This run uses the IHP SG13G2 PDK with a modified .lib file. The gates' delay, capacitance and power values were changed, so the results differ from those of the original IHP SG13G2. The other PDK files (.lef, .gds, wire RC) are unchanged.

**src/rtl/if_fetch_stage_pkg.sv**
```systemverilog
// Shared pipeline definitions for the IF stage: widths, reset/bubble constants,
// fetch FSM encoding and the IF/ID payload layout.
package if_fetch_stage_pkg;

    localparam int unsigned XLEN = 32;

    localparam logic [XLEN-1:0] RESET_PC_DEFAULT  = 32'h0000_0000;
    localparam logic [XLEN-1:0] NOP_INSTR_DEFAULT = 32'h0000_0000;

    typedef enum logic [1:0] {
        S_FETCH   = 2'd0,
        S_BUF     = 2'd1,
        S_DISCARD = 2'd2
    } fetch_state_e;

    typedef struct packed {
        logic [XLEN-1:0] instr;
        logic [XLEN-1:0] pc4;
        logic            valid;
    } if_id_t;

    function automatic logic [XLEN-1:0] pc_plus4(input logic [XLEN-1:0] pc);
        return pc + XLEN'(4);
    endfunction

endpackage

```
**src/rtl/if_fetch_stage_if_id_reg.sv**
```systemverilog
// IF/ID pipeline register: hold keeps contents, flush loads a bubble,
// otherwise the incoming instruction is captured as valid.
module if_fetch_stage_if_id_reg
    import if_fetch_stage_pkg::*;
#(
    parameter logic [XLEN-1:0] NOP_INSTR = NOP_INSTR_DEFAULT
) (
    input  logic            clk_i,
    input  logic            rst_i,
    input  logic            hold_i,
    input  logic            flush_i,
    input  logic [XLEN-1:0] instr_i,
    input  logic [XLEN-1:0] pc4_i,
    output logic [XLEN-1:0] instr_o,
    output logic [XLEN-1:0] pc4_o,
    output logic            valid_o
);

    if_id_t if_id_q;

    always_ff @(posedge clk_i or posedge rst_i) begin
        if (rst_i) begin
            if_id_q <= '{instr: NOP_INSTR, pc4: '0, valid: 1'b0};
        end else if (hold_i) begin
            if_id_q <= if_id_q;
        end else if (flush_i) begin
            if_id_q <= '{instr: NOP_INSTR, pc4: '0, valid: 1'b0};
        end else begin
            if_id_q <= '{instr: instr_i, pc4: pc4_i, valid: 1'b1};
        end
    end

    assign instr_o = if_id_q.instr;
    assign pc4_o   = if_id_q.pc4;
    assign valid_o = if_id_q.valid;

endmodule

```
**src/rtl/if_fetch_stage.sv**
```systemverilog
// MIPS IF stage: PC, instruction-memory request handshake, stall buffering,
// branch/jump redirect (including redirect while a fetch is outstanding) and IF/ID.
module if_fetch_stage
    import if_fetch_stage_pkg::*;
#(
    parameter logic [XLEN-1:0] RESET_PC  = RESET_PC_DEFAULT,
    parameter logic [XLEN-1:0] NOP_INSTR = NOP_INSTR_DEFAULT
) (
    input  logic            clk_i,
    input  logic            rst_i,
    input  logic            pc_stall_i,
    input  logic            stall_hold_i,
    input  logic            redirect_i,
    input  logic [XLEN-1:0] redirect_pc_i,
    output logic            imem_req_o,
    output logic [XLEN-1:0] imem_addr_o,
    input  logic            imem_ready_i,
    input  logic [XLEN-1:0] imem_data_i,
    output logic [XLEN-1:0] pc_o,
    output logic [XLEN-1:0] if_id_instr_o,
    output logic [XLEN-1:0] if_id_pc4_o,
    output logic            if_id_valid_o
);

    fetch_state_e    state_q, state_d;
    logic [XLEN-1:0] pc_q;
    logic [XLEN-1:0] pend_q;
    logic [XLEN-1:0] buf_q;

    logic stall;
    logic ifid_flush;
    logic ifid_src_buf;
    logic pc_adv;
    logic pc_redir;
    logic pc_pend;
    logic buf_we;
    logic pend_we;

    assign stall = pc_stall_i | stall_hold_i;

    always_ff @(posedge clk_i or posedge rst_i) begin
        if (rst_i) begin
            state_q <= S_FETCH;
        end else begin
            state_q <= state_d;
        end
    end

    always_comb begin
        state_d = state_q;
        unique case (state_q)
            S_FETCH: begin
                if (stall && imem_ready_i) begin
                    state_d = S_BUF;
                end else if (!stall && redirect_i && !imem_ready_i) begin
                    state_d = S_DISCARD;
                end
            end
            S_BUF: begin
                if (!stall) begin
                    state_d = S_FETCH;
                end
            end
            S_DISCARD: begin
                if (imem_ready_i) begin
                    state_d = S_FETCH;
                end
            end
            default: state_d = S_FETCH;
        endcase
    end

    // Datapath controls; a stalled cycle never redirects, the request in flight still completes.
    always_comb begin
        ifid_flush   = 1'b1;
        ifid_src_buf = 1'b0;
        pc_adv       = 1'b0;
        pc_redir     = 1'b0;
        pc_pend      = 1'b0;
        buf_we       = 1'b0;
        pend_we      = 1'b0;
        unique case (state_q)
            S_FETCH: begin
                if (stall) begin
                    buf_we = imem_ready_i;
                end else if (redirect_i) begin
                    pc_redir = imem_ready_i;
                    pend_we  = !imem_ready_i;
                end else if (imem_ready_i) begin
                    ifid_flush = 1'b0;
                    pc_adv     = 1'b1;
                end
            end
            S_BUF: begin
                if (!stall) begin
                    if (redirect_i) begin
                        pc_redir = 1'b1;
                    end else begin
                        ifid_flush   = 1'b0;
                        ifid_src_buf = 1'b1;
                        pc_adv       = 1'b1;
                    end
                end
            end
            S_DISCARD: begin
                pend_we = !stall && redirect_i;
                if (imem_ready_i) begin
                    pc_redir = !stall && redirect_i;
                    pc_pend  = !(!stall && redirect_i);
                end
            end
            default: ;
        endcase
    end

    always_ff @(posedge clk_i or posedge rst_i) begin
        if (rst_i) begin
            pc_q   <= RESET_PC;
            pend_q <= '0;
            buf_q  <= '0;
        end else begin
            if (pc_redir) begin
                pc_q <= redirect_pc_i;
            end else if (pc_pend) begin
                pc_q <= pend_q;
            end else if (pc_adv) begin
                pc_q <= pc_plus4(pc_q);
            end
            if (pend_we) begin
                pend_q <= redirect_pc_i;
            end
            if (buf_we) begin
                buf_q <= imem_data_i;
            end
        end
    end

    // Request drops immediately on reset so an abandoned fetch never lingers.
    assign imem_req_o  = !rst_i && (state_q != S_BUF);
    assign imem_addr_o = pc_q;
    assign pc_o        = pc_q;

    if_fetch_stage_if_id_reg #(
        .NOP_INSTR (NOP_INSTR)
    ) u_if_id_reg (
        .clk_i   (clk_i),
        .rst_i   (rst_i),
        .hold_i  (stall),
        .flush_i (ifid_flush),
        .instr_i (ifid_src_buf ? buf_q : imem_data_i),
        .pc4_i   (pc_plus4(pc_q)),
        .instr_o (if_id_instr_o),
        .pc4_o   (if_id_pc4_o),
        .valid_o (if_id_valid_o)
    );

endmodule

```
**config.mk**
```make
export PLATFORM = ihp-sg13g2
export DESIGN_NAME = if_fetch_stage
export DESIGN_NICKNAME = d
export VERILOG_FILES = /design/src/rtl/if_fetch_stage_pkg.sv /design/src/rtl/if_fetch_stage_if_id_reg.sv /design/src/rtl/if_fetch_stage.sv
export SDC_FILE = /design/constraint.sdc
export NUM_CORES = 1
export LEC_CHECK = 0
export BUFFER_PORTS_ARGS = -buffer_cell sg13g2_buf_2
export CAP_MARGIN = 5
export CORE_MARGIN = 20
export CORE_UTILIZATION = 34
export DETAILED_ROUTE_END_ITERATION = 10
export LIB_FILES = /design/modified/sg13g2_stdcell_typ_1p20V_25C.lib
export PLACE_DENSITY = 0.6
export SYNTH_ARGS = -nofsm -noshare
export SYNTH_HDL_FRONTEND = slang
export SYNTH_SLANG_ARGS = --single-unit
```
**constraint.sdc**
```tcl
create_clock -name clk_i -period 6.7 [get_ports clk_i]
set_input_delay 1.34 -clock clk_i [delete_from_list [all_inputs] [get_ports clk_i]]
set_output_delay 1.34 -clock clk_i [all_outputs]
set_load 0.005 [all_outputs]
```
**ihp-sg13g2_excerpts/config.mk**
```make
# Excerpt of ihp-sg13g2/config.mk
# A value set with ?= is a default, which the design's own settings replace.
export DONT_USE_CELLS += \
sg13g2_lgcp_1 \
sg13g2_sighold \
sg13g2_slgcp_1 \
sg13g2_dfrbp_2
export IO_PLACER_V ?= Metal2
export IO_PLACER_H ?= Metal3
export CORE_MARGIN ?= 17.5
export PLACE_DENSITY ?= 0.65
export MIN_ROUTING_LAYER    ?= Metal2
export MAX_ROUTING_LAYER    ?= Metal5
```
**ihp-sg13g2_excerpts/tech.lef**
```lef
# Excerpt of ihp-sg13g2/lef/sg13g2_tech.lef
LAYER Metal1
  TYPE ROUTING ;
  DIRECTION HORIZONTAL ;
  PITCH 0.42 ;
  WIDTH 0.16 ;
END Metal1
LAYER Metal2
  TYPE ROUTING ;
  DIRECTION VERTICAL ;
  PITCH 0.48 ;
  WIDTH 0.20 ;
END Metal2
LAYER Metal3
  TYPE ROUTING ;
  DIRECTION HORIZONTAL ;
  PITCH 0.42 ;
  WIDTH 0.20 ;
END Metal3
LAYER Metal4
  TYPE ROUTING ;
  DIRECTION VERTICAL ;
  PITCH 0.48 ;
  WIDTH 0.20 ;
END Metal4
LAYER Metal5
  TYPE ROUTING ;
  DIRECTION HORIZONTAL ;
  PITCH 0.42 ;
  WIDTH 0.20 ;
END Metal5
# Excerpt of ihp-sg13g2/lef/sg13g2_stdcell.lef
SITE CoreSite
  CLASS CORE ;
  SIZE 0.48 BY 3.78 ;
END CoreSite
```
**ihp-sg13g2_excerpts/setRC.tcl**
```tcl
# Excerpt of ihp-sg13g2/setRC.tcl
# Resistance in kohm and capacitance in pF, per um of wire. Final timing uses extracted values instead.
set_layer_rc -layer Metal2 -resistance 2.53519E-03 -capacitance 1.69121E-04
set_layer_rc -layer Metal3 -resistance 1.54329E-03 -capacitance 1.82832E-04
set_layer_rc -layer Metal4 -resistance 6.31424E-04 -capacitance 1.66454E-04
set_layer_rc -layer Metal5 -resistance 6.84051E-04 -capacitance 8.57431E-05
set_wire_rc -signal -resistance 2.07259E-03 -capacitance 1.73072E-04
set_wire_rc -clock -resistance 2.48603E-03 -capacitance 1.44812E-04
```
**ihp-sg13g2_excerpts/modified/cells.lib**
```liberty
/* Modified .lib (not the original IHP SG13G2 values) */
/* An excerpt, not the whole library; the values are the modified ones that the flow read. Cells:
   for some kinds of gate, the type with the most total area after synthesis of run 1. It also
   covers part of the worst setup path after layout of run 1. Some of that path's arcs have their
   delay table, with only the index points near the path's slews and loads. The other tables are
   samples, cut to their first index points. Other cells, attributes and tables are omitted. */
/* /design/modified/sg13g2_stdcell_typ_1p20V_25C.lib (modified) */
library (sg13g2_stdcell_typ_1p20V_25C) {
  delay_model : table_lookup;
  capacitive_load_unit (1,pf);
  leakage_power_unit : "1pW";
  time_unit : "1ns";
  voltage_unit : "1V";
  nom_voltage : 1.2;
  power_lut_template (POWER_7x7ds1) {
    variable_1 : input_transition_time;
    variable_2 : total_output_net_capacitance;
  }
  lu_table_template (TIMING_DELAY_7x7ds1) {
    variable_1 : input_net_transition;
    variable_2 : total_output_net_capacitance;
  }
  power_lut_template (passive_POWER_7x1ds1) {
    variable_1 : input_transition_time;
  }
  cell (sg13g2_a22oi_1) {
    area : 10.8486;
    cell_leakage_power : 88.8736;
    pin (Y) {
      direction : "output";
      function : "!((A1*A2)+(B1*B2))";
      timing () {
        related_pin : "A1";
        timing_sense : negative_unate;
        timing_type : combinational;
        cell_rise (TIMING_DELAY_7x7ds1) {
          index_1 ("0.0186, 0.0966");
          index_2 ("0.001, 0.0234");
          values ( \
            "0.0497493, 0.170706", \
            "0.0754658, 0.201348" \
          );
        }
      }
    }
    pin (A1) {
      direction : "input";
      capacitance : 0.00282429;
    }
    pin (A2) {
      direction : "input";
      capacitance : 0.00281708;
    }
    pin (B1) {
      direction : "input";
      capacitance : 0.00276446;
    }
    pin (B2) {
      direction : "input";
      capacitance : 0.002744;
    }
  }
  cell (sg13g2_and2_1) {
    area : 9.072;
    pin (X) {
      direction : "output";
      function : "(A*B)";
      timing () {
        related_pin : "A";
        timing_sense : positive_unate;
        timing_type : combinational;
        cell_rise (TIMING_DELAY_7x7ds1) {
          index_1 ("0.0186, 0.0966");
          index_2 ("0.001, 0.0234");
          values ( \
            "0.0808829, 0.1648", \
            "0.120154, 0.205259" \
          );
        }
      }
    }
    pin (A) {
      direction : "input";
      capacitance : 0.00244086;
    }
    pin (B) {
      direction : "input";
      capacitance : 0.00243468;
    }
  }
  cell (sg13g2_and4_1) {
    area : 14.5152;
    cell_leakage_power : 116.97;
    pin (X) {
      direction : "output";
      function : "(A*B*C*D)";
    }
    pin (A) {
      direction : "input";
      capacitance : 0.00227498;
    }
    pin (B) {
      direction : "input";
      capacitance : 0.00239596;
    }
    pin (C) {
      direction : "input";
      capacitance : 0.00239154;
    }
    pin (D) {
      direction : "input";
      capacitance : 0.00239918;
    }
  }
  cell (sg13g2_buf_1) {
    area : 7.2576;
    cell_leakage_power : 92.6663;
    pin (X) {
      direction : "output";
      function : "A";
    }
    pin (A) {
      direction : "input";
      capacitance : 0.00237656;
    }
  }
  cell (sg13g2_buf_2) {
    area : 9.072;
    pin (X) {
      direction : "output";
      function : "A";
      timing () {
        related_pin : "A";
        timing_sense : positive_unate;
        timing_type : combinational;
        cell_rise (TIMING_DELAY_7x7ds1) {
          index_1 ("0.0186, 0.0966");
          index_2 ("0.001, 0.0468");
          values ( \
            "0.0504615, 0.113582", \
            "0.0841576, 0.148251" \
          );
        }
        cell_fall (TIMING_DELAY_7x7ds1) {
          index_1 ("0.0186, 0.0966, 0.174");
          index_2 ("0.001, 0.0468");
          values ( \
            "0.0549429, 0.110311", \
            "0.0875958, 0.144134", \
            "0.109064, 0.167316" \
          );
        }
      }
    }
    pin (A) {
      direction : "input";
      capacitance : 0.00275022;
    }
  }
  cell (sg13g2_dfrbpq_1) {
    area : 48.9888;
    cell_leakage_power : 275.679;
    pin (Q) {
      direction : "output";
      function : "IQ";
      timing () {
        related_pin : "CLK";
        timing_sense : non_unate;
        timing_type : rising_edge;
        cell_rise (TIMING_DELAY_7x7ds1) {
          index_1 ("0.0186, 0.0966, 0.174");
          index_2 ("0.001, 0.0234");
          values ( \
            "0.196953, 0.279161", \
            "0.244293, 0.327225", \
            "0.276636, 0.359415" \
          );
        }
      }
    }
    pin (CLK) {
      direction : "input";
      capacitance : 0.00249271;
      internal_power () {
        rise_power (passive_POWER_7x1ds1) {
          index_1 ("0.0186, 0.0966");
          values ( \
            "0.0104945, 0.0101275" \
          );
        }
      }
    }
    pin (D) {
      direction : "input";
      capacitance : 0.00127766;
    }
    pin (RESET_B) {
      direction : "input";
      capacitance : 0.00457799;
    }
    ff (IQ,IQN) {
      clear : "RESET_B'";
      clocked_on : "CLK";
      next_state : "D";
    }
  }
  cell (sg13g2_inv_1) {
    area : 5.4432;
    cell_leakage_power : 42.8422;
    pin (Y) {
      direction : "output";
      function : "!(A)";
      timing () {
        related_pin : "A";
        timing_sense : negative_unate;
        timing_type : combinational;
        cell_rise (TIMING_DELAY_7x7ds1) {
          index_1 ("0.0186, 0.0966");
          index_2 ("0.001, 0.0234");
          values ( \
            "0.0152179, 0.0628237", \
            "0.0294767, 0.0942605" \
          );
        }
      }
    }
    pin (A) {
      direction : "input";
      capacitance : 0.00301082;
    }
  }
  cell (sg13g2_mux2_1) {
    area : 18.144;
    cell_leakage_power : 179.827;
    pin (X) {
      direction : "output";
      function : "(!S*A0)+(S*A1)";
      timing () {
        related_pin : "A0";
        timing_sense : positive_unate;
        timing_type : combinational;
        cell_rise (TIMING_DELAY_7x7ds1) {
          index_1 ("0.0186, 0.0966, 0.174");
          index_2 ("0.001, 0.0234, 0.039");
          values ( \
            "0.0567666, 0.107509, 0.139404", \
            "0.0822841, 0.133266, 0.16523", \
            "0.0996486, 0.151272, 0.183339" \
          );
        }
      }
      internal_power () {
        related_pin : "S";
        rise_power (POWER_7x7ds1) {
          index_1 ("0.0186, 0.0966, 0.174");
          index_2 ("0.001, 0.0234");
          values ( \
            "0.010166, 0.0105923", \
            "0.0100637, 0.0104683", \
            "0.0100287, 0.0103541" \
          );
        }
      }
    }
    pin (A0) {
      direction : "input";
      capacitance : 0.00300299;
    }
    pin (A1) {
      direction : "input";
      capacitance : 0.00311538;
    }
    pin (S) {
      direction : "input";
      capacitance : 0.00545433;
    }
  }
  cell (sg13g2_nand2_1) {
    area : 7.2576;
    cell_leakage_power : 86.1203;
    pin (Y) {
      direction : "output";
      function : "!(A*B)";
      timing () {
        related_pin : "A";
        timing_sense : negative_unate;
        timing_type : combinational;
        cell_rise (TIMING_DELAY_7x7ds1) {
          index_1 ("0.0186, 0.0966, 0.174");
          index_2 ("0.001, 0.0234");
          values ( \
            "0.0318052, 0.121604", \
            "0.0611878, 0.181318", \
            "0.075851, 0.228631" \
          );
        }
      }
    }
    pin (A) {
      direction : "input";
      capacitance : 0.00227988;
    }
    pin (B) {
      direction : "input";
      capacitance : 0.00235271;
    }
  }
  cell (sg13g2_nor2_1) {
    area : 7.2576;
    cell_leakage_power : 65.5096;
    pin (Y) {
      direction : "output";
      function : "!(A+B)";
      timing () {
        related_pin : "A";
        timing_sense : negative_unate;
        timing_type : combinational;
        cell_rise (TIMING_DELAY_7x7ds1) {
          index_1 ("0.0186, 0.0966, 0.174");
          index_2 ("0.001, 0.0234");
          values ( \
            "0.0322999, 0.133146", \
            "0.0505202, 0.157111", \
            "0.0604204, 0.178021" \
          );
        }
      }
    }
    pin (A) {
      direction : "input";
      capacitance : 0.00215888;
    }
    pin (B) {
      direction : "input";
      capacitance : 0.00207253;
    }
  }
  cell (sg13g2_o21ai_1) {
    area : 9.072;
    cell_leakage_power : 112.71;
    pin (Y) {
      direction : "output";
      function : "!((A1+A2)*B1)";
      timing () {
        related_pin : "A1";
        timing_sense : negative_unate;
        timing_type : combinational;
        cell_rise (TIMING_DELAY_7x7ds1) {
          index_1 ("0.0186, 0.0966");
          index_2 ("0.001, 0.0234, 0.039");
          values ( \
            "0.0534732, 0.178902, 0.264787", \
            "0.0762786, 0.204826, 0.290938" \
          );
        }
      }
      internal_power () {
        related_pin : "B1";
        rise_power (POWER_7x7ds1) {
          index_1 ("0.0186, 0.0966");
          index_2 ("0.001, 0.0234");
          values ( \
            "0.00208863, 0.002722", \
            "0.00189948, 0.00243091" \
          );
        }
      }
    }
    pin (A1) {
      direction : "input";
      capacitance : 0.00350641;
    }
    pin (A2) {
      direction : "input";
      capacitance : 0.00347422;
    }
    pin (B1) {
      direction : "input";
      capacitance : 0.00333802;
    }
  }
  cell (sg13g2_or3_1) {
    area : 12.7008;
    cell_leakage_power : 87.7846;
    pin (X) {
      direction : "output";
      function : "(A+B+C)";
      timing () {
        related_pin : "A";
        timing_sense : positive_unate;
        timing_type : combinational;
        cell_rise (TIMING_DELAY_7x7ds1) {
          index_1 ("0.0186, 0.0966");
          index_2 ("0.001, 0.0234");
          values ( \
            "0.0735943, 0.150705", \
            "0.120204, 0.197764" \
          );
        }
      }
    }
    pin (A) {
      direction : "input";
      capacitance : 0.00236075;
    }
    pin (B) {
      direction : "input";
      capacitance : 0.00230014;
    }
    pin (C) {
      direction : "input";
      capacitance : 0.0021868;
    }
  }
  cell (sg13g2_xnor2_1) {
    area : 14.5152;
    cell_leakage_power : 186.976;
    pin (Y) {
      direction : "output";
      function : "!(A^B)";
      timing () {
        related_pin : "A";
        timing_sense : non_unate;
        timing_type : combinational;
        cell_rise (TIMING_DELAY_7x7ds1) {
          index_1 ("0.0186, 0.0966");
          index_2 ("0.001, 0.0234");
          values ( \
            "0.0582038, 0.199464", \
            "0.0876734, 0.233884" \
          );
        }
      }
    }
    pin (A) {
      direction : "input";
      capacitance : 0.0053407;
    }
    pin (B) {
      direction : "input";
      capacitance : 0.00483389;
    }
  }
}
```
Results with the modified .lib:
; ---- After elaboration in Yosys (flattened, before gate mapping)
; Index checks and enable logic that the tools add are counted.
[totals]
regBits = 163
in_bits = 70
out_inout_bits = 130
word_cells = 61
[op_classes]
add_sub_neg = 1
eq_ne = 6
muxes = 35
bitwise = 1
reduce_logical = 11
[op_table]
columns = op, count
row1 = 32-bit two-way mux, 4
row2 = 65-bit two-way mux, 1
row3 = "32-bit by 3-bit adder with 32-bit output, second input constant", 1
row4 = 1-bit two-way mux, 21
row5 = 2-bit two-way mux, 4
row6 = 1-bit one-hot mux with 2 select lines, 3
row7 = 2-bit one-hot mux with 3 select lines, 1
row8 = 1-bit logical AND, 4
row9 = 1-bit zero test, 4
row10 = "2-bit != test, second input constant", 2
row11 = "3-bit != test, second input constant", 1
row12 = 1-bit one-hot mux with 3 select lines, 1
row13 = 3-bit AND reduction, 1
row14 = 3-bit nonzero test, 1
row15 = "2-bit by 1-bit equality test with 1-bit output, second input constant", 1
row16 = "2-bit equality test, second input constant", 1
row17 = 2-bit zero test, 1
row18 = "2-bit by 1-bit != test with 1-bit output, second input constant", 1
row19 = 1-bit OR, 1

; ---- Longest topological paths before layout
; Gate-level depths: netlist of run 1.
[logic_depth]
ltp_word = 8
ltp_mapped = 9
depth_no_buf = 5

; ---- Hierarchy
; Synthesis of run 1 repeated with hierarchy kept, for this count alone.
[hier_totals]
cells_unflattened = 748
hier_area_um2 = 14694.3
[modules_own_cells]
columns = mod, n_inst, cells_each, area_each_um2, seq_area_each_um2
row1 = if_fetch_stage, 1, 538, 9722.8, 4800.9
row2 = if_fetch_stage_if_id_reg, 1, 210, 4971.5, 3184.3

; ---- Worst setup path before layout of run 1
; No wires, ideal clock.
[synth_path]
path_type = input-to-output
from = input rst_i
to = output imem_req_o
arrival_ns = 3.269
setup_slack_ns = 2.091
stages = 2
n_path_buf = 0
cell_sequence = inv_1 > and2_1
[synth_between]
elab_chain_cells = 2
[synth_rtl]
columns = item, line_no
row1 = from (decl), if_fetch_stage.sv:10  ; input logic rst_i,
row2 = 1-bit zero test (no line), --
row3 = 1-bit logical AND, if_fetch_stage.sv:139  ; assign imem_req_o = !rst_i && (state_q != S_BUF);
row4 = to (decl), if_fetch_stage.sv:15  ; output logic imem_req_o,
; No other way between the ends.

; ---- Worst setup path after layout of run 1
; Ends and elaborated chain as after synthesis.

; ---- Use of the excerpt's cells after synthesis of run 1
[synth_cells_by_type]
columns = cell, count, area_um2
row1 = dfrbpq_1, 163, 7985.2
row2 = mux2_1, 69, 1251.9
row3 = o21ai_1, 115, 1043.3
row4 = buf_1, 90, 653.2
row5 = nand2_1, 74, 537.1
row6 = nor2_1, 53, 384.7
row7 = a22oi_1, 29, 314.6
row8 = xnor2_1, 21, 304.8
row9 = inv_1, 26, 141.5
row10 = or3_1, 7, 88.9
row11 = and4_1, 5, 72.6
row12 = and2_1, 6, 54.4
row13 = buf_2, 6, 54.4
row14 = types not in the excerpt (18), 129, 1378.9
row15 = all cells, 793, 14265.5

; ---- Worst setup path after layout of run 1, arc by arc
; Extracted parasitics: loads include the wires, and delays are computed at the effective capacitance, not at the whole load.
[layout_path_start]
path_type = input-to-output
port_arrival_ns = 1.3400
[layout_arcs]
columns = cell, arc, edge_in_out, input_wire_delay_ns, in_slew_ns, output_load_pF, arc_delay_ns, out_arrival_ns
row1 = buf_2, A->X, fall->fall, 0.0001, 0.0001, 0.0042, 0.0511, 1.3912
row2 = inv_1, A->Y, fall->rise, 0.0000, 0.0176, 0.0078, 0.0294, 1.4206
row3 = and2_1, A->X, rise->rise, 0.0001, 0.0281, 0.0098, 0.1186, 1.5392
row4 = buf_2, A->X, rise->rise, 0.0001, 0.0651, 0.0228, 0.1005, 1.6398
[layout_path_end]
arrival_ns = 1.6408
required_time_ns = 5.3600
setup_slack_ns = 3.7192

Results with the modified .lib:
==> run summary, run 1 <==
Worst Tran Pin Value = 0.616 ns
Cell Area, Placed = 0.0160 sq mm
Critical-path maximum fanout = 2
GRT Overall Usage = 7.27%
WL Metal2 = 17,300 microns
Syn Area/Cell = 18.0 sq um
Fmax = 335 MHz
Class of the worst hold path = reg -> reg
Hold_ws = 0.326 ns
Worst-path clk slew = 0.02 ns
Yosys reg bits = 163
Kind of start point of the critical path = primary input
Pwr dens = 168 mW/mm^2
Largest net degree at the start of global routing = 17
Final net count = 1,112
Detail Route Metal3 WL = 15,600 microns
Min cycle time layout = 2.98 ns
Crit Path Category = in -> out
H-tree depth = 5
Max-fanout violation count = 1
Tap cells = 0
Gate Count Post-Synth = 793
Synth cell types = 31
CTS Hold Buffers Added = 0
Antenna violations before repair = 0
Via count = 6,312
Rel. slew slack = 75.5%
DR iter-0 viols = 218
Core area = 0.0410 sq mm
Clock buffers created by TritonCTS = 49
WP data arrival = 1.64 ns
Syn_nets = 863
Worst-Skew Late Latency = 0.33 ns
Hold Violations, Final = 0
Max_cap viols = 0
WL/cell = 31.8 microns
Die H = 245 microns
Synth top area cells = dfrbpq_1 56%, mux2_1 8.8%, o21ai_1 7.3%
RSZ-0062 raised after global routing = no
Yosys top cell area share = 56.0%
Initial core utilization = 34.8%
Ys Warns = 1
Slew Viols, Final = 0
Post-DRT Antenna Nets = 0
Ys flop type = dfrbpq_1
Port buffer count = 199
Die width = 245 microns
Metal4 WL = 262 microns
P_leak = 924 nW
GR Overflow Total = 0
Total wire length = 33,100 microns
Fraction of layout cells with a size suffix above 1 = 24.3%
Post-synthesis sequential area ratio = 56.0%
Maximum buffer depth of the clock tree = 3
Setup TNS = 0 ns
Peak VDD IR = 0.00226 V
Final setup viols = 0
DP HPWL = 26,600 microns
Area delta synth->final = 23.0%
Design Area, Final = 0.0176 sq mm
CTS tree = built
Boundary Pins = 200
Clk_skew = 0.00524 ns
CP required = 5.36 ns
Antenna diodes = 0
Post-CTS Setup Bufs = 0
Global placer's final weighted congestion = 0.555
Mapped Area = 0.0143 sq mm
Final period util = 44.5%
Drt pass-1 iters = 4
Status = finished with violations
Root Buffer = buf_8
First-pass GRT wire length = 49,800 microns
CP endpoint kind = output port
Most frequent cell after synthesis = dfrbpq_1
Post-synth top cells = 163 x dfrbpq_1, 115 x o21ai_1, 90 x buf_1
Failing checks = max-fanout violations
Die area = 0.0599 sq mm
Clock Sinks = 163
Via density = 6.05
Remaining routing DRC violations = 0
Vias in the first global route = 6,886
Cell row count = 53
Reg2reg setup slack = 4.40 ns
Post-CTS Resized = 0
Post-synth top area cell = dfrbpq_1
-- critical path, cell delays in order --
cell	delay [ns]
buf_2	0.05
inv_1	0.03
and2_1	0.12
buf_2	0.10
-- through the flow --
| step | power [W] | setup WS (ns) | std cells | util, % |
|---|---|---|---|---|
| after floorplan | 0.00182 | 2.09 | 793 | - |
| after global placement | 0.00201 | 3.55 | 991 | 39.1 |
| after detailed placement | 0.00202 | 3.52 | 991 | 39.1 |
| after CTS | 0.00297 | 3.70 | 1043 | 42.9 |
| after global routing | 0.00306 | 3.69 | 1043 | 42.9 |
| final | 0.00294 | 3.72 | 1043 | 42.9 |
-- cell families after synthesis --
group,count (synthesis),share of synthesized area (%)
mux,69,8.78
xor+xnor,30,3.05
buf+inv,125,6.32
compound gates,173,11.7
simple gates,233,14.2
flops,163,56.0
-- power breakdown --
part	internal [W]	switching, W
combinational	0.000206	0.000186
sequential	0.00150	0.000104
clock	0.000622	0.000320
total	0.00233	0.000610
-- sequential cells by signal, indices dropped and copies added, names as in the netlist --
register / count
buf_q: 32
imem_addr_o: 32
pend_q: 32
u_if_id_reg.instr_o: 32
u_if_id_reg.pc4_o: 32
state_q: 2
u_if_id_reg.valid_o: 1
-- per-layer routing --
layer / up-vias / part of all wire, % / global-route usage (%)
Metal1: 3338 / - / -
Metal2: 2930 / 52 / 17.3
Metal3: 44 / 47 / 12.3
Metal4: 0 / 0.79 / 0
Metal5: - / 0 / 0
-- final timing paths --
check / from / endpoint / depth (start not counted)
hold reg to reg: pend_q[24] / pend_q[24] / 2
setup reg to reg: imem_addr_o[11] / imem_addr_o[26] / 5
min in group asynchronous: rst_i / u_if_id_reg.instr_o[17] / 3
setup / recovery: rst_i / imem_req_o / 4
hold / removal: pend_q[24] / pend_q[24] / 2
max in group asynchronous: rst_i / pend_q[26] / 10
-- cell usage in the layout, fill, tap and decap left out --
cell      netlist  routed
nand2_1        74      74
inv_1          26      26
mux2_1         69      69
xor2_1          9       9
nand2b_1       16      16
buf_1          90      98
nor2b_1         1       1
nor3_2          1       1
or2_1           3       3
and2_1          6       6
nand3b_1        1       1
nor3_1         17      17
a221oi_1        6       6
nor4_1          6       6
nand3_1        22      22
buf_2           6     202
dfrbpq_1      163     163
a21oi_1        18      18
a21o_1          5       5
nor4_2          1       1
nand4_1        15      15
and4_1          5       5
buf_16          0      16
or4_1           2       2
o21ai_1       115     115
or3_1           7       7
nor2_1         53      53
buf_8           1      33
a22oi_1        29      29
xnor2_1        21      21
and3_1          3       3
-- layout make-up --
cell class | instances | area [sq um]
repair buffers | 297 | 2520
fillers | 2482 | 23400
inverters | 26 | 142
clock buffers | 52 | 1530
flip-flops and latches | 163 | 7990
multi-input cells | 505 | 5380
Power figures use the tool's default switching activity.
==> run 2: changes to the inputs <==
==> constraint.sdc (replaced) <==
create_clock -name clk_i -period 3.1 [get_ports clk_i]
set_input_delay 0.62 -clock clk_i [delete_from_list [all_inputs] [get_ports clk_i]]
set_output_delay 0.62 -clock clk_i [all_outputs]
set_load 0.005 [all_outputs]
Results with the modified .lib:
==> run 2 against run 1 <==
  * The flow still finishes with violations (max-fanout violations)
  * Total power up 120%
  * Utilization is essentially flat
  * Sequential share of layout area about the same
  * Cell count decreased by 0.29%
  * Clock-buffer cell count unchanged
  * Non-clock buffer count fell by 3
  * Wire length increased by 1.5%
  * Clock power is 120% higher
  * Clock skew is 0.0013 ns higher
  * Design area about the same
  * Via count increased by 1.9%
  * Sequential power rose by 120%
==> run summary, run 2 (synthesis results as in run 1) <==
Status = finished with violations
Failing checks = max-fanout violations
Area delta synth->final = 22.9% (about the same)
Fraction of layout cells with a size suffix above 1 = 24.7% (+0.45 points)
Crit Path Category = reg -> out
CTS Hold Buffers Added = 0 (unchanged)
Max incr delay on CP = 0.26 ns (+0.14 ns)
Min cycle time layout = 2.03 ns
Largest net degree at the start of global routing = 17 (unchanged)
DR iter-0 viols = 281 (+29%)
CP required = 2.48 ns (-2.88 ns)
WP data arrival = 1.41 ns (-0.23 ns)
Remaining routing DRC violations = 0 (unchanged)
Tap cells = 0 (unchanged)
Cell row count = 53 (unchanged)
Hold path cells = 2 (unchanged)
Fmax = 493 MHz
P_leak = 924 nW (about the same)
Rel. slew slack = 79.9% (+4.4 points)
Clock buffers created by TritonCTS = 49 (unchanged)
Worst hold path startpoint = pend_q[24]
Core area = 0.0410 sq mm (unchanged)
FILL cells = 2,511 (+1.2%)
Final Power = 0.00637 W (+120%)
Global placer's final weighted congestion = 0.557 (+0.36%)
Critical-path maximum fanout = 8 (+6)
Final period util = 65.5%
Die H = 245 microns (unchanged)
Port buffer count = 199 (unchanged)
CP max-delay cell = dfrbpq_1
Drt pass-1 iters = 5 (+1)
Initial core utilization = 34.8% (unchanged)
Final setup viols = 0 (unchanged)
Kind of cell adding the most delay to the critical path = buffers and inverters
RSZ-0062 raised after global routing = no
Reg2reg path depth = 6 (+1)
Max_cap viols = 0 (unchanged)
Die width = 245 microns (unchanged)
Root Buffer = buf_8
CP endpoint kind = output port
Commonest non-fill, non-tap cell in the layout = buf_2
Via density = 6.18 (+2.2%)
Clock Sinks = 163 (unchanged)
Antenna diodes = 0 (unchanged)
Worst-path clk slew = 0.02 ns (about the same)
Peak VDD IR = 0.00416 V (+85%)
Max-fanout violation count = 1 (unchanged)
First-pass GRT wire length = 50,500 microns (+1.4%)
Reg2reg setup slack = 1.11 ns (-3.29 ns)
Setup TNS = 0 ns (unchanged)
Hold Violations, Final = 0 (unchanged)
GR Overflow Total = 0 (unchanged)
CP bufs+invs = 3 (unchanged)
Boundary Pins = 200 (unchanged)
Slew Viols, Final = 0 (unchanged)
Class of the worst hold path = reg -> reg
DP HPWL = 26,700 microns (+0.23%)
Most frequent cells in the layout = 205 x buf_2, 163 x dfrbpq_1, 115 x o21ai_1, 92 x buf_1, 74 x nand2_1
Clk_skew = 0.00655 ns (+0.00131 ns)
Antenna violations before repair = 0 (unchanged)
Die area = 0.0599 sq mm (unchanged)
CTS tree = built
Post-CTS Setup Bufs = 0 (unchanged)
Crit-path cells = buf_1 -> nand2b_1 -> buf_1 -> and2_1 -> buf_2
Reg2reg start = imem_addr_o[8]
GRT Overall Usage = 7.37% (+0.094 points)
Maximum buffer depth of the clock tree = 3 (unchanged)
Via count = 6,432 (+1.9%)
WL/cell = 32.3 microns (+1.8%)
Hold_ws = 0.333 ns (+0.00753 ns)
Critical path's most frequent cell = buf_1
Total wire length = 33,600 microns (+1.5%)
Post-CTS Resized = 0 (unchanged)
Pwr dens = 363 mW/mm^2 (+120%)
H-tree depth = 5 (unchanged)
Post-DRT Antenna Nets = 0 (unchanged)
Kind of start point of the critical path = flip-flop
Worst Tran Pin Value = 0.504 ns (-0.111 ns)
Final net count = 1,109 (-0.27%)
Worst-Skew Late Latency = 0.33 ns (about the same)
Hold Path End = pend_q[24]
R2R Path End = imem_addr_o[15]
Vias in the first global route = 6,889 (+0.044%)
==> run 2: area by class of cell <==
class                      instances  area (sq um)  share of cell area (%)
timing repair buffer             294          2500                    14.3
inverter                          26           143                   0.817
clock buffer                      52          1530                    8.73
multi-input combinational        505          5380                    30.7
sequential                       163          7990                    45.5
==> run 2: metrics by stage <==
stage / cell area [sq um] / cells / util, % / worst slack [ns]
after floorplan: 14300 / 793 / - / 0.785
after global placement: 16000 / 988 / 39.1 / 1.07
after detailed placement: 16000 / 988 / 39.1 / 1.04
after CTS: 17500 / 1040 / 42.8 / 0.997
after global routing: 17500 / 1040 / 42.8 / 0.932
final: 17500 / 1040 / 42.8 / 1.07
==> run 2: worst max path at each step <==
stage | from | slack, ns | endpoint | cells past startpoint
after detailed placement | pc_stall_i | 1.04 | u_if_id_reg.instr_o[26] | 10
after floorplan | rst_i | 0.79 | imem_req_o | 2
after CTS | state_q[1] | 1.0 | imem_req_o | 5
after global routing | state_q[1] | 0.93 | imem_req_o | 5
after global placement | pc_stall_i | 1.07 | u_if_id_reg.instr_o[26] | 10
final | state_q[1] | 1.07 | imem_req_o | 5
==> run 2: metal layers <==
metal,routed length [microns],track usage [%],share of wire (%),vias up
Metal5,0,0,0,-
Metal4,682,0,2.0,0
Metal3,15900,12.6,47,101
Metal2,17000,17.4,51,2996
Metal1,-,-,-,3335
==> run 2: power breakdown <==
group	switching, W	internal, W	total (W)
logic	0.000412	0.000446	0.000858
registers	0.000218	0.00325	0.00347
clock network	0.000693	0.00135	0.00204
total	0.00132	0.00504	0.00637
==> run 2: worst min-delay path, stage by stage, from the launching register on <==
cell and delay (ns):
dfrbpq_1 0.21, inv_1 0.04, o21ai_1 0.05
==> run 3: changes to the inputs <==
--- a/config.mk
+++ b/config.mk
@@ -11,7 +11,7 @@
 export CORE_UTILIZATION = 34
 export DETAILED_ROUTE_END_ITERATION = 10
 export LIB_FILES = /design/modified/sg13g2_stdcell_typ_1p20V_25C.lib
-export PLACE_DENSITY = 0.6
+export PLACE_DENSITY = 0.62
 export SYNTH_ARGS = -nofsm -noshare
 export SYNTH_HDL_FRONTEND = slang
 export SYNTH_SLANG_ARGS = --single-unit
==> constraint.sdc (replaced) <==
create_clock -name clk_i -period 1.7 [get_ports clk_i]
set_input_delay 0.34 -clock clk_i [delete_from_list [all_inputs] [get_ports clk_i]]
set_output_delay 0.34 -clock clk_i [all_outputs]
set_load 0.005 [all_outputs]
Results with the modified .lib:
==> run 3 against run 2 <==
  * The run still ends with max-fanout violations unresolved
  * Sequential power up 80%
  * Largest power group unchanged
  * Global-route usage is 0.30 points higher
  * Worst hold slack lost 0.16 ns
  * Critical path type unchanged
  * Via count up 2.1%
  * First-iteration DRC count rose by 5.7%
==> run summary, run 3 (synthesis results as in run 1) <==
Status = finished with violations
Failing checks = max-fanout violations
Worst hold path startpoint = imem_data_i[3]
Core area = 0.0410 sq mm (unchanged)
RSZ-0062 raised after global routing = no
Commonest non-fill, non-tap cell in the layout = buf_2
Crit-path cells = nand2b_1 -> buf_1 -> and2_1 -> buf_2
Clock buffers created by TritonCTS = 49 (unchanged)
Clock Sinks = 163 (unchanged)
Largest net degree at the start of global routing = 17 (unchanged)
Max-fanout violation count = 1 (unchanged)
Class of the worst hold path = in -> reg
Antenna diodes = 0 (unchanged)
Via density = 6.05 (-2.2%)
Maximum buffer depth of the clock tree = 3 (unchanged)
Hold path cells = 2 (unchanged)
Port buffer count = 199 (unchanged)
Initial core utilization = 34.8% (unchanged)
Worst Tran Pin Value = 0.421 ns (-0.0831 ns)
Cell Area, Placed = 0.0164 sq mm (+2.4%)
CP required = 1.36 ns (-1.12 ns)
Most frequent cells in the layout = 222 x buf_2, 161 x dfrbpq_1, 117 x buf_1, 115 x o21ai_1, 74 x nand2_1
Final period util = 91.3%
Remaining routing DRC violations = 0 (unchanged)
Post-DRT Antenna Nets = 0 (unchanged)
Top sig layer = Metal4
DR iter-0 viols = 297 (+5.7%)
Final net count = 1,154 (+4.1%)
CP max-delay cell = dfrbpq_1
Kind of start point of the critical path = flip-flop
Tap cells = 0 (unchanged)
Setup TNS = 0 ns (unchanged)
Final setup viols = 0 (unchanged)
GRT Overall Usage = 7.67% (+0.30 points)
Cell row count = 53 (unchanged)
Reg2reg path depth = 5 (-1)
Crit Path Category = reg -> out
Slew Viols, Final = 0 (unchanged)
First-pass GRT wire length = 52,300 microns (+3.6%)
H-tree depth = 5 (unchanged)
Die H = 245 microns (unchanged)
Design Area, Final = 0.0180 sq mm (+2.3%)
Via count = 6,564 (+2.1%)
Reg2reg start = state_q[0]
WL/cell = 32.1 microns (-0.88%)
WP data arrival = 1.21 ns (-0.20 ns)
Peak VDD IR = 0.0107 V (+160%)
Area delta synth->final = 25.8%
Max_cap viols = 0 (unchanged)
Worst-Skew Late Latency = 0.33 ns (about the same)
P_leak = 917 nW (-0.80%)
Min cycle time layout = 1.55 ns
Hold Violations, Final = 0 (unchanged)
Total wire length = 34,800 microns (+3.4%)
Pwr dens = 653 mW/mm^2 (+80%)
Fmax = 644 MHz
Fraction of layout cells with a size suffix above 1 = 25.9% (+1.2 points)
Max incr delay on CP = 0.30 ns (+0.04 ns)
Reg2reg setup slack = 0.16 ns (-0.95 ns)
DP HPWL = 27,900 microns (+4.6%)
Die width = 245 microns (unchanged)
CP endpoint kind = output port
Worst-path clk slew = 0.02 ns (about the same)
R2R Path End = imem_addr_o[13]
Die area = 0.0599 sq mm (unchanged)
GR Overflow Total = 0 (unchanged)
Root Buffer = buf_8
Hold Path End = buf_q[3]
Metal4 WL = 479 microns (-30%)
Detail Route Metal3 WL = 16,000 microns (+0.60%)
Drt pass-1 iters = 4 (-1)
WL Metal2 = 18,300 microns (+7.4%)
CTS Hold Buffers Added = 0 (unchanged)
Vias in the first global route = 7,115 (+3.3%)
Utilization after layout = 43.8% (+1.0 points)
Clk_skew = 0.00517 ns (-0.00138 ns)
Rel. slew slack = 83.2% (+3.3 points)
Critical-path maximum fanout = 7 (-1)
CTS tree = built
Global placer's final weighted congestion = 0.555 (-0.36%)
Boundary Pins = 200 (unchanged)
Antenna violations before repair = 0 (unchanged)
run 3: cell types whose count changed in the layout (fill, tap and decap cells not counted):
cell,previous run,this run
buf_2,205,222
buf_8,33,34
nor4_2,1,2
a21oi_2,0,1
buf_1,92,117
dfrbpq_1,163,161
dfrbpq_2,0,2
inv_2,1,0
nor4_1,6,5
inv_4,0,1
buf_4,0,2
a21oi_1,18,17
run 3: worst max path at each step:
stage | from | to | slack (ns) | depth (start not counted)
2_1_floorplan | imem_addr_o[11] | imem_addr_o[28] | 0.29 | 7
3_3_place_gp | imem_ready_i | imem_addr_o[19] | 0.10 | 8
3_5_place_dp | pc_stall_i | u_if_id_reg.pc4_o[0] | 0.09 | 9
4_1_cts | imem_addr_o[2] | imem_addr_o[30] | 0.11 | 7
5_1_grt | state_q[1] | imem_req_o | 0.02 | 4
6_report | state_q[1] | imem_req_o | 0.15 | 4
run 3: repair_timing:
action / in CTS / in global routing
resized for setup: 0 / 5
setup buffers: 0 / 0
setup endpoints to repair: 0 / 4
run 3: cell type report:
type	count	area [sq um]
fill	2463	23000
sequential	163	7990
multi-input combinational	505	5400
timing repair buffer	339	2890
clock buffer	52	1530
inverter	26	147
run 3: critical path, delay by kind of cell, from the launching register on:
| kind | cells | cell delay (ns) |
|---|---|---|
| AND/OR/NAND/NOR | 2 | 0.34 |
| flip-flops | 1 | 0.30 |
| buffers and inverters | 2 | 0.24 |
run 3: report_power, final:
| part | switching [W] | internal (W) |
|---|---|---|
| clock network | 0.00127 | 0.00245 |
| logic | 0.000901 | 0.000859 |
| registers | 0.000299 | 0.00593 |
run 3: routing by layer:
layer,up-vias,GRT usage (%)
Metal5,-,0
Metal4,0,0.0650
Metal1,3430,-
Metal3,76,12.6
Metal2,3058,18.6
run 3: per-stage QoR:
| stage | instances | hold slack (ns) | total power [W] | setup slack (ns) |
|---|---|---|---|---|
| global route | 1085 | 0.126 | 0.0122 | 0.0242 |
| floorplan | 793 | 0.305 | 0.00717 | 0.291 |
| CTS | 1085 | 0.141 | 0.0118 | 0.110 |
| detailed placement | 1033 | 0.324 | 0.00804 | 0.0925 |
| global placement | 1033 | 0.319 | 0.00801 | 0.104 |
| finish | 1085 | 0.174 | 0.0117 | 0.147 |
